### src/rtl/tone_counter.sv
// Programmable step counter for the sound generator: free-run, modulo and
// one-shot modes, up/down, with registered terminal-count pulse and toggle.
module tone_counter #(
  parameter int unsigned BW = 16
) (
  input  logic          clk_i,
  input  logic          rst_i,
  input  logic          en_i,
  input  logic          load_i,
  input  logic [BW-1:0] load_val_i,
  input  logic [BW-1:0] limit_i,
  input  logic          dir_i,
  input  logic [1:0]    mode_i,
  output logic [BW-1:0] counter_val_o,
  output logic          tc_o,
  output logic          toggle_o,
  output logic          halted_o
);

  typedef enum logic {
    RUN  = 1'b0,
    HALT = 1'b1
  } state_e;

  localparam logic [1:0]    MODE_FREE    = 2'b00;
  localparam logic [1:0]    MODE_ONESHOT = 2'b10;
  localparam logic [BW-1:0] ONE          = {{(BW-1){1'b0}}, 1'b1};

  state_e        state_q, state_d;
  logic [BW-1:0] count_q, count_d;
  logic          tc_q, tc_d;
  logic          toggle_q, toggle_d;

  logic          is_free;
  logic          is_oneshot;
  logic          term;
  logic [BW-1:0] count_step;

  // Mode 11 falls through to the modulo behaviour.
  assign is_free    = (mode_i == MODE_FREE);
  assign is_oneshot = (mode_i == MODE_ONESHOT);
  assign term       = dir_i   ? (count_q == '0) :
                      is_free ? (count_q == '1) :
                                (count_q >= limit_i);
  assign count_step = dir_i ? (count_q - ONE) : (count_q + ONE);

  always_comb begin
    // NOTE: every signal gets a default before any branch, so no path leaves
    // a combinational output unassigned and no latch is inferred.
    state_d  = state_q;
    count_d  = count_q;
    tc_d     = 1'b0;
    toggle_d = toggle_q;

    if (load_i) begin
      count_d = load_val_i;
      state_d = RUN;
    end else if (state_q == HALT) begin
      if (!is_oneshot) state_d = RUN;
    end else if (en_i) begin
      if (!term) begin
        count_d = count_step;
      end else begin
        tc_d     = 1'b1;
        toggle_d = ~toggle_q;
        if (is_oneshot) begin
          state_d = HALT;
        end else if (is_free) begin
          count_d = count_step;
        end else begin
          count_d = dir_i ? limit_i : '0;
        end
      end
    end
  end

  always_ff @(posedge clk_i) begin
    // NOTE: non-blocking assignments let every flop sample the pre-edge
    // values, independent of statement order.
    if (rst_i) begin
      state_q  <= RUN;
      count_q  <= '0;
      tc_q     <= 1'b0;
      toggle_q <= 1'b0;
    end else begin
      state_q  <= state_d;
      count_q  <= count_d;
      tc_q     <= tc_d;
      toggle_q <= toggle_d;
    end
  end

  assign counter_val_o = count_q;
  assign tc_o          = tc_q;
  assign toggle_o      = toggle_q;
  assign halted_o      = (state_q == HALT);

endmodule
### config.mk
export PLATFORM = asap7
export DESIGN_NAME = tone_counter
export DESIGN_NICKNAME = d
export VERILOG_FILES = /design/src/rtl/tone_counter.sv
export SDC_FILE = /design/constraint.sdc
export NUM_CORES = 1
export LEC_CHECK = 0
export BUFFER_PORTS_ARGS = -buffer_cell BUFx4_ASAP7_75t_R
export CAP_MARGIN = 40
export CORE_ASPECT_RATIO = 1.5
export CORE_MARGIN = 1.2
export CORE_UTILIZATION = 39
export CORNER = TC
export DETAILED_ROUTE_END_ITERATION = 6
export HOLD_SLACK_MARGIN = 15.0
export PLACE_DENSITY = 0.58
export SLEW_MARGIN = 5
export SYNTH_ARGS = -nofsm -noshare
export SYNTH_HDL_FRONTEND = slang
export SYNTH_SLANG_ARGS = --single-unit
### constraint.sdc
# times in ps, capacitances in fF
create_clock -name clk_i -period 950 [get_ports clk_i]
set_input_delay 142.5 -clock clk_i [delete_from_list [all_inputs] [get_ports clk_i]]
set_output_delay 142.5 -clock clk_i [all_outputs]
set_load 5 [all_outputs]
# [Word-level counts from Yosys, hierarchy flattened]
# Index checks and enable logic that the tools add are counted.
[word_totals] regBits=19 latch_bits=0 mem_bits_rw=0 rom_bits=0 input_bits=39 word_cells=37 memories=0
[classes] addsub=2 n_mul=0 div=0 magnitude_cmp=1 n_eq_ne=4 n_shift=0 muxes=15 n_bitwise=4 n_reduce_logical=7
[op_table] operator="$mux 16" n=8
[op_table] operator="$add 16x1->16 const B" n=1
[op_table] operator="$eq 16x16->1 const B" n=1
[op_table] operator="$ge 16x16->1" n=1
[op_table] operator="$logic_not 16->1" n=1
[op_table] operator="$sub 16x1->16 const B" n=1
[op_table] operator="$mux 1" n=7
[op_table] operator="$not 1->1" n=4
[op_table] operator="$reduce_and 4->1" n=1
[op_table] operator="$reduce_or 4->1" n=1
[op_table] operator="$ne 3x3->1 const B" n=1
[op_table] operator="$reduce_and 3->1" n=1
[op_table] operator="$eq 2x2->1 const B" n=1
[op_table] operator="$logic_not 2->1" n=1
[op_table] operator="$ne 2x2->1 const B" n=1
[op_table] operator="$reduce_bool 2->1" n=1
[op_table] operator="$reduce_or 2->1" n=1

# [Longest topological paths before layout]
# Gate-level depths: netlist (run 1).
[depth] ltp_word=8 depth_mapped=11 depth_no_buf=10

# [Worst setup path after synthesis (run 1)]
# OpenSTA, ideal clock, no wires.
[synth_timing] path_type="input -> register" from="input limit_i[12]" to="register count_q[9] (netlist: counter_val_o[9])" setup_ps=21.0 t_arrival_ps=456.9 t_required_ps=929.0 setup_slack_ps=472.2 cell_stages=9 path_buffers=1 path_cell_list="XNOR2x2 -> OR5x1 -> OR5x1 -> AO21x1 -> AO21x1 -> BUFx2 -> OR3x1 -> OA211x2 -> OAI21x1"
[synth_via] elab_chain_len=7
[synth_lines] item="start: declaration" line="11" text="input logic [BW-1:0] limit_i,"
[synth_lines] item="$ge 16x16->1 (*)" line="44" text="(count_q >= limit_i);"
[synth_lines] item="$mux 1 (*)" line="43" text="is_free ? (count_q == '1) :"
[synth_lines] item="$mux 1 (*)" line="42" text="assign term = dir_i ? (count_q == '0) :"
[synth_lines] item="$mux 16" line="61" text="if (!term) begin"
[synth_lines] item="$mux 16" line="60" text="end else if (en_i) begin"
[synth_lines] item="$mux 16" line="58" text="end else if (state_q == HALT) begin"
[synth_lines] item="$mux 16" line="55" text="if (load_i) begin"
[synth_lines] item="end signal: assignment" line="87" text="count_q <= count_d;"
[synth_lines] item="end: declaration" line="30" text="logic [BW-1:0] count_q, count_d;"
# Every way passes the cells marked *; elsewhere a longest branch is shown, timed or not. The select of a mux whose other input is x is not followed.
# A chain may end at the register's enable or synchronous reset.

# [Final worst setup path (run 1)]
[layout_timing] from="input dir_i" to="register count_q[8] (netlist: counter_val_o[8])"
[layout_via] elab_chain_len=7
[layout_lines] item="start: declaration" line="12" text="input logic dir_i,"
[layout_lines] item="$mux 16 (on tied branches)" line="71, 45"
[layout_lines] item="$mux 16" line="68" text="end else if (is_free) begin"
[layout_lines] item="$mux 16" line="66" text="if (is_oneshot) begin"
[layout_lines] item="$mux 16" line="61"
[layout_lines] item="$mux 16" line="60"
[layout_lines] item="$mux 16" line="58"
[layout_lines] item="$mux 16" line="55"
# Parallel ways exist; a longest one is shown, timed or not. The select of a mux whose other input is x is not followed.

==> results.cfg, run 1 <==
[status]
status = finished clean

[timing]
finClkSkew_ps = 4.09
slew_headroom_pct = 32.7
worstMarginPinSlew_ps = 215
finalSetupViolations = 0
fmax_mhz = 1940
rsz0062_at_grt = false
hold_violations = 0
setup-tns-final_ps = 0
layout_min_cycle_time_ps = 516
min_period_over_period_pct = 54.3
drv_slew = 0

[clocking]
h-tree-depth = 1
cts_tree = done
cts_resized = 0
cts_hold_buf = 0
clk_pin_slew_ps = 28
postCtsSetupBuffers = 0
clock_latency_ps = 55
clock_path_buffers = 2
cts-buffers-inserted = 3
clk_root_buffer_cell = BUFx4
cts_sinks = 19

[critical_path]
critPathSlowestCell = AO21x1
arrival_ps = 569
cp_max_fo = 39
endpoint_kind = register
critPathKind = input pin to register
cpPeakStageDelay_ps = 110
critPathTopFamily = compound AO/OA/AOI/OAI gates
cp.required_ps = 1003
start_kind = input pin
crit_buf_inv = 2
crit_chain = BUFx4 -> AND4x1 -> AND5x1 -> INVx1 -> AND4x1 -> AO21x1 -> AOI221x1 -> OA221x2 -> OA21x2
cp_common_cell = AND4x1

[floorplanning]
die_w_um = 10.7
dieArea_um2 = 159
die_h_um = 14.9
row_count = 45
core-area_um2 = 100
initial_utilization_pct = 40.3
io_pins = 58

[global_route]
overflow = 0
grt_pass1_wl_um = 1650
grt.total_usage_pct = 8.12
grt_max_degree = 40
grt_pass1_vias = 3248

[yosys]
synth_warnings = 1
synth_area_um2 = 40.4
async_flop_share_pct = 0
yosysUniqueCellTypes = 37
synth_nets = 399
syn_inst = 359
yosys_most_used_dff = DFFHQNx1
ys_seq_elements = 19
ys_seq_area_share_pct = 13.7
avgSynthCellArea_um2 = 0.113

[drt]
wl_um = 1090
via_count = 3464
m4_length_um = 76
routed.top_layer = M5
ant_nets = 0
drt-initial-drc-count = 62
route.m3.wl_um = 593
wl_per_cell_um = 2.27
m2_length_um = 387
post_drt_via_cell_ratio = 7.22
drt_pass1_iterations = 4
drc = 0

[hold_path]
hold_path_class = register to register

[cells_and_area]
final_area_um2 = 47.4
antenna_cells = 0
area_growth_pct = 17.2
layout-drive-gt1-share_pct = 45.9
final_cell_mix = 60 x BUFx4, 35 x AND2x2, 33 x AO21x1, 30 x INVx1
final_nets = 431
layout_commonest_cell = BUFx4

[place]
place_area_um2 = 46.3
gp_congestion = 0.588
port_buffers = 57
dp_hpwl_um = 812

[pwr]
peakVddDrop_mv = 0.701
power_density_nw_per_um2 = 2750
p_leak_uw = 0.0384

[run]
maxCapViolCount = 0
-- per-layer routing --
| layer | vias up | GRT usage, % |
|---|---|---|
| M3 | 174 | 18.4 |
| M2 | 1909 | 16.8 |
| M1 | 1352 | - |
| M7 | - | 0 |
| M4 | 29 | 1.26 |
| M5 | 0 | 2.13 |
| M6 | 0 | 0 |
-- state kept, by name (all words and copies together), names as in the netlist --
signal,flops
counter_val_o,16
halted_o,1
tc_o,1
toggle_o,1
-- Yosys cell counts (2+ instances only) --
cell | n | area share [%]
OA211x2 | 8 | 2.3
BUFx2 | 29 | 5.2
BUFx6f | 2 | 0.72
AO22x1 | 3 | 0.97
OAI21x1 | 6 | 1.7
AO21x1 | 33 | 7.1
OAI22x1 | 2 | 0.72
AND3x1 | 8 | 1.7
DFFHQNx1 | 19 | 14
OR5x1 | 3 | 0.87
XNOR2x2 | 21 | 8.3
OA22x2 | 3 | 1.1
AOI21x1 | 6 | 1.7
NOR3x1 | 2 | 0.79
NAND2x1 | 17 | 3.7
AO31x2 | 5 | 2.9
AO32x1 | 6 | 1.7
MAJx2 | 3 | 0.97
OR2x2 | 12 | 2.6
OR4x1 | 18 | 4.5
OR3x1 | 14 | 3.0
INVx1 | 30 | 3.2
AND5x1 | 4 | 1.2
AND2x2 | 35 | 7.6
AO221x1 | 3 | 1.1
OA221x2 | 7 | 4.0
XNOR2x1 | 2 | 0.87
AND4x1 | 14 | 3.5
OA21x2 | 21 | 5.3
NOR2x1 | 15 | 3.2
NAND3x1 | 2 | 0.79
-- worst register-to-register path, stage by stage (launching register included) --
cell and delay (ps):
DFFHQNx1 91, XNOR2x2 50, OR5x1 57, OR5x1 53, AO21x1 33, AO21x1 97, AND2x2 54, OR3x1 29
AO32x1 31
-- final cells by class --
class                           count  area (um2)
Fill cell                         613        53.0
Tap cell                           90        2.62
Sequential cell                    19        5.54
Multi-Input combinational cell    278        31.0
Clock buffer                        4       0.744
Inverter                           30        1.31
Timing Repair Buffer               59        6.11
-- metrics by stage --
stage                     utilization (%)  setup slack (ps)  instances  hold WS, ps  power, uW
after floorplan                         -               472        359         85.7       92.4
after global placement               46.2               380        474         91.3        105
after detailed placement             46.2               375        474         91.7        105
after CTS                            46.9               435        478         91.8        130
after global routing                 47.2               418        480         95.1        134
final                                47.2               434        480         90.9        130
-- logic make-up (layout without fill, tap and decap cells) --
group | after synthesis | count (layout) | synth area share [%]
buf+inv | 62 | 93 | 9.49
fa+ha+maj | 4 | 4 | 1.48
compound gates | 107 | 107 | 32.6
xor+xnor | 23 | 23 | 9.20
flops | 19 | 19 | 13.7
simple gates | 144 | 144 | 33.5
-- worst paths after layout --
check	cells past startpoint	startpoint	slack [ps]	end
worst max-delay path	9	dir_i	434	counter_val_o[8]$_SDFFE_PP0P_
worst min register to register	3	toggle_o$_SDFFE_PP0P_	91	toggle_o$_SDFFE_PP0P_
worst min-delay path	3	toggle_o$_SDFFE_PP0P_	91	toggle_o$_SDFFE_PP0P_
worst max register to register	8	counter_val_o[12]$_SDFFE_PP0P_	452	counter_val_o[0]$_SDFFE_PP0P_
-- where the power goes --
part	switching (uW)	leakage, uW	total, uW	internal (uW)
sequential	8.93	0.00430	35.7	26.8
combinational	31.1	0.0331	68.8	37.7
clock	9.49	0.00107	25.7	16.2
No activity file was read; power rests on OpenSTA's default activity.
==> inputs of run 2 (changes only) <==
--- a/config.mk
+++ b/config.mk
@@ -5,6 +5,7 @@
 export SDC_FILE = /design/constraint.sdc
 export NUM_CORES = 1
 export LEC_CHECK = 0
+export ABC_AREA = 1
 export BUFFER_PORTS_ARGS = -buffer_cell BUFx4_ASAP7_75t_R
 export CAP_MARGIN = 40
 export CORE_ASPECT_RATIO = 1.5
@@ -13,7 +14,7 @@
 export CORNER = TC
 export DETAILED_ROUTE_END_ITERATION = 6
 export HOLD_SLACK_MARGIN = 15.0
-export PLACE_DENSITY = 0.58
+export PLACE_DENSITY = 0.59
 export SLEW_MARGIN = 5
 export SYNTH_ARGS = -nofsm -noshare
 export SYNTH_HDL_FRONTEND = slang
==> constraint.sdc (replaced) <==
# times in ps, capacitances in fF
create_clock -name clk_i -period 417 [get_ports clk_i]
set_input_delay 62.55 -clock clk_i [delete_from_list [all_inputs] [get_ports clk_i]]
set_output_delay 62.55 -clock clk_i [all_outputs]
set_load 5 [all_outputs]
==> run 2 against run 1 <==
Clock power increased by 36%. Wire length decreased by 7.0%. Largest power group unchanged. Worst setup slack got worse by 390 ps. Highest routed layer unchanged. Sequential power increased by 100%. Synthesized cell count increased by 18%. Cell count increased by 18%. Hold slack got worse by 62 ps. Largest cell class unchanged.
==> results.cfg, run 2 <==
[yosys]
synth_area_um2 = 46.2
synth_xor_area_share_pct = 15.1
ys_seq_elements = 19
async_flop_share_pct = 0
synth_most_common_cell = INVx1
ys_seq_area_share_pct = 12.0
synthTopCellsByArea = DFFHQNx1 12%, OAI21x1 11%, AOI21x1 11%, AND2x2 8.5%, NAND2x1 8.0%
synth-compound-area-share_pct = 28.5
synthAdderAreaFrac_pct = 0.442
synth_nets = 464
post-synth-top-area-cell = DFFHQNx1
synth_commonest_cells = 47 x INVx1, 45 x AND2x2, 45 x OAI21x1
yosysTopAreaCellShare_pct = 12.0
syn_inst = 424
yosysUniqueCellTypes = 32
yosys.area_share.simple_pct = 32.2
synth_comb_area_leader = simple AND/OR/NAND/NOR gates
synth_warnings = 1
avgSynthCellArea_um2 = 0.109
yosys_most_used_dff = DFFHQNx1

[timing]
finalSetupViolations = 0
finClkSkew_ps = 3.08
setup-tns-final_ps = 0
timing.hold.ws_ps = 29.0
worstMarginPinSlew_ps = 182
drv_slew = 0
layout_min_cycle_time_ps = 376
min_period_over_period_pct = 90.3
rsz0062_at_grt = false
slew_headroom_pct = 43.1
hold_violations = 0
fmax_mhz = 2660

[clocking]
h-tree-depth = 1
clk_root_buffer_cell = BUFx4
cts_hold_buf = 0
clk_pin_slew_ps = 25
cts_sinks = 19
clock_path_buffers = 2
postCtsSetupBuffers = 0
cts_resized = 0
cts_tree = done
cts-buffers-inserted = 3
clock_latency_ps = 54

[drt]
drt_pass1_iterations = 2
via_count = 3442
drt-initial-drc-count = 37
drc = 0
wl_per_cell_um = 1.78
ant_nets = 0
post_drt_via_cell_ratio = 6.06
wl_um = 1010

[hold_path]
hold_path_class = input pin to register

[pwr]
switching_power_uw = 136
power_frac_seq_pct = 23.6
power_density_nw_per_um2 = 5760
sw_frac_of_total_pct = 44.0
combPwrFrac_pct = 65.1
peakVddDrop_mv = 1.71
power.internal_uw = 173
p_leak_uw = 0.0433
clockPowerShare_pct = 11.3

[cells_and_area]
final-instance-count-excl-fill = 568
antenna_cells = 0
final_cell_mix = 60 x BUFx4, 47 x INVx1, 45 x AND2x2, 45 x OAI21x1, 44 x AOI21x1
largest_reg_flops = 16
area_growth_pct = 16.3
layout-drive-gt1-share_pct = 38.3
layout_commonest_cell = BUFx4
final_nets = 513
n_fill_cell = 669

[critical_path]
critPathKind = register to register
crit_chain = XNOR2x1 -> NOR2x1 -> NAND2x1 -> NOR2x1 -> AOI21x1 -> OAI21x1 -> AOI21x1 -> OAI21x1 -> NAND2x2 -> OAI21x1 -> AOI21x1
endpoint_kind = register
cp_max_fo = 13
start_kind = register
cp.required_ps = 459
critPathSlowestCell = DFFHQNx1
cpPeakStageDelay_ps = 86
arrival_ps = 419

[floorplanning]
dieArea_um2 = 177
io_pins = 58
die_w_um = 11.3
core-area_um2 = 114
row_count = 48
die_h_um = 15.7
initial_utilization_pct = 40.5

[place]
gp_congestion = 0.587
port_buffers = 57
place_inst = 564
dp_hpwl_um = 834

[run]
maxCapViolCount = 0

[global_route]
grt_max_degree = 26
grt.total_usage_pct = 7.31
grt_pass1_wl_um = 1660
grtUsagem3_pct = 16.1
use_m2_pct = 15.0
overflow = 0
grt_pass1_vias = 3501
top_usage_layer = M3
grt_use_m4_pct = 1.88

[status]
status = finished clean
[run 2: cell count changes after synthesis, sizes merged, moves of 11 or more]
cell | before | now
OAI21 | 6 | 45
AOI21 | 6 | 44
NAND2 | 17 | 45
INV | 30 | 57
NOR2 | 15 | 42
XOR2 | 0 | 17
OR4 | 18 | 4
OA21 | 21 | 8
OR3 | 14 | 1
AO21 | 33 | 21
AND4 | 14 | 3
[run 2: cell families after synthesis]
kind of cell    after synthesis
fa+ha+maj                     1
simple gates                159
buf+inv                      83
xor+xnor                     43
compound gates              119
flops                        19
[run 2: power by group through the flow]
stage	clock network, uW	logic (uW)	registers (uW)
after floorplan	0	180	66.7
after global placement	0	202	75.3
after detailed placement	0	202	75.4
after CTS	36.1	203	73.2
after global routing	37.2	211	73.9
final	34.9	202	73.0
[run 2: cell type report]
| cell class | count | area (um2) | share of cell area, % |
|---|---|---|---|
| Clock buffer | 4 | 0.379 | 0.706 |
| Inverter | 57 | 2.74 | 5.10 |
| Multi-Input combinational cell | 322 | 35.2 | 65.6 |
| Sequential cell | 19 | 5.54 | 10.3 |
| Tap cell | 96 | 2.80 | 5.21 |
| Timing Repair Buffer | 70 | 7.01 | 13.1 |
[run 2: worst max-delay path: cells and delay by family, from the launching register on]
family / cells / cell delay [ps]
AO/OA/AOI/OAI: 6 / 129
flip-flops: 1 / 86
XOR/XNOR: 1 / 37
AND/OR/NAND/NOR: 4 / 107
[run 2: path summary, 6_finish.rpt]
path | from | endpoint | slack [ps] | cells after the start
max | counter_val_o[12]$_SDFFE_PP0P_ | counter_val_o[8]$_SDFFE_PP0P_ | 41 | 11
min reg2reg | toggle_o$_SDFFE_PP0P_ | toggle_o$_SDFFE_PP0P_ | 72 | 2
min | rst_i | counter_val_o[0]$_SDFFE_PP0P_ | 29 | 2
max reg2reg | counter_val_o[12]$_SDFFE_PP0P_ | counter_val_o[8]$_SDFFE_PP0P_ | 41 | 11
[run 2: metrics by stage]
step	util [%]	cell area (um2)	setup slack, ps	power [uW]
detailed placement	46.7	53.3	36.6	278
floorplan	-	46.2	53.1	247
finish	47.1	53.7	40.5	309
global route	47.1	53.7	23.9	322
CTS	47.1	53.7	40.8	312
global placement	46.7	53.3	39.2	277
[run 2: metal layers]
metal | share of wire [%] | vias up | routed length [um]
M7 | 0 | - | 0
M6 | 0 | 0 | 0
M5 | 3.5 | 0 | 35
M4 | 7.0 | 32 | 71
M3 | 53 | 133 | 537
M2 | 36 | 1850 | 368
M1 | - | 1427 | -
==> inputs of run 3 (changes only) <==
==> constraint.sdc (replaced) <==
# times in ps, capacitances in fF
create_clock -name clk_i -period 417 [get_ports clk_i]
set_input_delay 41.7 -clock clk_i [delete_from_list [all_inputs] [get_ports clk_i]]
set_output_delay 41.7 -clock clk_i [all_outputs]
set_load 5 [all_outputs]
==> run 3 against run 2 <==
Maximum frequency down 2.3%. Critical path depth up 1. Die area unchanged. Critical path type unchanged. Via count down 0.93%. First-iteration DRC count up 5.4%. Wire length up 2.4%. Largest cell class unchanged.
==> results.cfg, run 3 (same netlist as run 2, synthesis figures left out) <==
[critical_path]
endpoint_kind = register
critPathKind = register to register
rrSetupSlack_ps = 32
r2r-start = counter_val_o[9]$_SDFFE_PP0P_
arrival_ps = 427
r2r-end = counter_val_o[3]$_SDFFE_PP0P_
reg2reg_depth = 12
cp_max_fo = 13
cp.required_ps = 458
start_kind = register

[floorplanning]
dieArea_um2 = 177
io_pins = 58
core-area_um2 = 114
row_count = 48
die_h_um = 15.7
initial_utilization_pct = 40.5
die_w_um = 11.3

[clocking]
cts-buffers-inserted = 3
h-tree-depth = 1
clk_pin_slew_ps = 25
postCtsSetupBuffers = 0
cts_tree = done
cts_hold_buf = 1
clock_path_buffers = 2
clock_latency_ps = 54
clk_root_buffer_cell = BUFx4
cts_sinks = 19
cts_resized = 0

[drt]
m2_length_um = 392
routed.top_layer = M5
via_count = 3410
drt-initial-drc-count = 39
post_drt_via_cell_ratio = 6.00
wl_per_cell_um = 1.83
route.m3.wl_um = 549
ant_nets = 0
drt_pass1_iterations = 4
drc = 0
m4_length_um = 57
wl_um = 1040

[timing]
drv_slew = 0
slew_headroom_pct = 42.6
finClkSkew_ps = 3.68
rsz0062_at_grt = false
layout_min_cycle_time_ps = 385
finalSetupViolations = 0
fmax_mhz = 2590
setup-tns-final_ps = 0
worstMarginPinSlew_ps = 184
fin_ws_ps = 31.6
min_period_over_period_pct = 92.4
hold_violations = 0
timing.hold.ws_ps = 21.7

[run]
maxCapViolCount = 0

[cells_and_area]
layout_commonest_cell = BUFx4
area_growth_pct = 16.4
largest_reg_flops = 16
final_nets = 513
antenna_cells = 0
final_cell_mix = 60 x BUFx4, 47 x INVx1, 45 x AND2x2, 45 x OAI21x1, 44 x AOI21x1
fin_util_pct = 47.1
layout-drive-gt1-share_pct = 38.3
n_fill_cell = 684

[pwr]
power_density_nw_per_um2 = 5780
combPwrFrac_pct = 65.3
clockPowerShare_pct = 11.2
sw_frac_of_total_pct = 44.1
power.internal_uw = 174
peakVddDrop_mv = 1.62
power_frac_seq_pct = 23.4
switching_power_uw = 137
p_leak_uw = 0.0433

[place]
gp_congestion = 0.600
dp_hpwl_um = 846
dp_slack_ps = 30.1
port_buffers = 57

[global_route]
grt.total_usage_pct = 7.41
overflow = 0
grt_pass1_vias = 3510
grt_pass1_wl_um = 1700
grt_max_degree = 26

[hold_path]
min_from = rst_i
holdPathEnd = counter_val_o[13]$_SDFFE_PP0P_
hold_depth = 3
hold_path_class = input pin to register

[status]
status = finished clean
==> run 3: changes by cell type in the layout (fill, tap and decap cells not counted) <==
cell	delta
BUFx6f	+1
BUFx2	+1
BUFx3	-2
==> run 3: worst max-delay path by stage <==
stage,cells past startpoint,to,startpoint,slack (ps)
2_1_floorplan,11,counter_val_o[13]$_SDFFE_PP0P_,counter_val_o[10]$_SDFFE_PP0P_,53
3_3_place_gp,12,counter_val_o[9]$_SDFFE_PP0P_,counter_val_o[9]$_SDFFE_PP0P_,33
3_5_place_dp,12,counter_val_o[7]$_SDFFE_PP0P_,counter_val_o[5]$_SDFFE_PP0P_,30
4_1_cts,12,counter_val_o[3]$_SDFFE_PP0P_,counter_val_o[9]$_SDFFE_PP0P_,31
5_1_grt,12,counter_val_o[3]$_SDFFE_PP0P_,counter_val_o[9]$_SDFFE_PP0P_,9
6_report,12,counter_val_o[3]$_SDFFE_PP0P_,counter_val_o[9]$_SDFFE_PP0P_,32
==> run 3: area by class of cell <==
type                            count  area [um2]  area share (%)
Clock buffer                        4       0.379           0.705
Sequential cell                    19        5.54            10.3
Timing Repair Buffer               70        7.06            13.1
Tap cell                           96        2.80            5.21
Multi-Input combinational cell    322        35.2            65.5
Inverter                           57        2.74            5.10
==> run 3: per-stage QoR <==
step	std cells	cell area [um2]	total power (uW)
4_1_cts	568	53.7	312
3_3_place_gp	563	53.3	278
5_1_grt	568	53.7	323
2_1_floorplan	424	46.2	247
3_5_place_dp	563	53.3	278
6_report	568	53.7	310
==> run 3: critical path: stages (launching register included) <==
cell	delay, ps
DFFHQNx1	89
NAND2x1	23
NAND2x1	20
NOR2x1	15
NAND2x1	13
NOR2x1	17
AOI21x1	17
OAI21x1	12
AOI21x1	39
OAI21x1	32
NAND2x2	50
OAI21x1	22
AOI21x1	19
==> run 3: power groups by stage <==
stage               clock network, uW  logic [uW]  registers, uW
floorplan                           0         180           66.7
global placement                    0         203           75.0
detailed placement                  0         203           75.1
CTS                              35.3         204           73.0
global route                     36.7         213           73.5
finish                           34.9         203           72.8
==> run 3: per-layer routing <==
layer,GRT usage [%],up-vias
M7,0,-
M3,16.4,119
M6,0,0
M1,-,1425
M4,1.47,30
M5,1.98,0
M2,15.6,1836
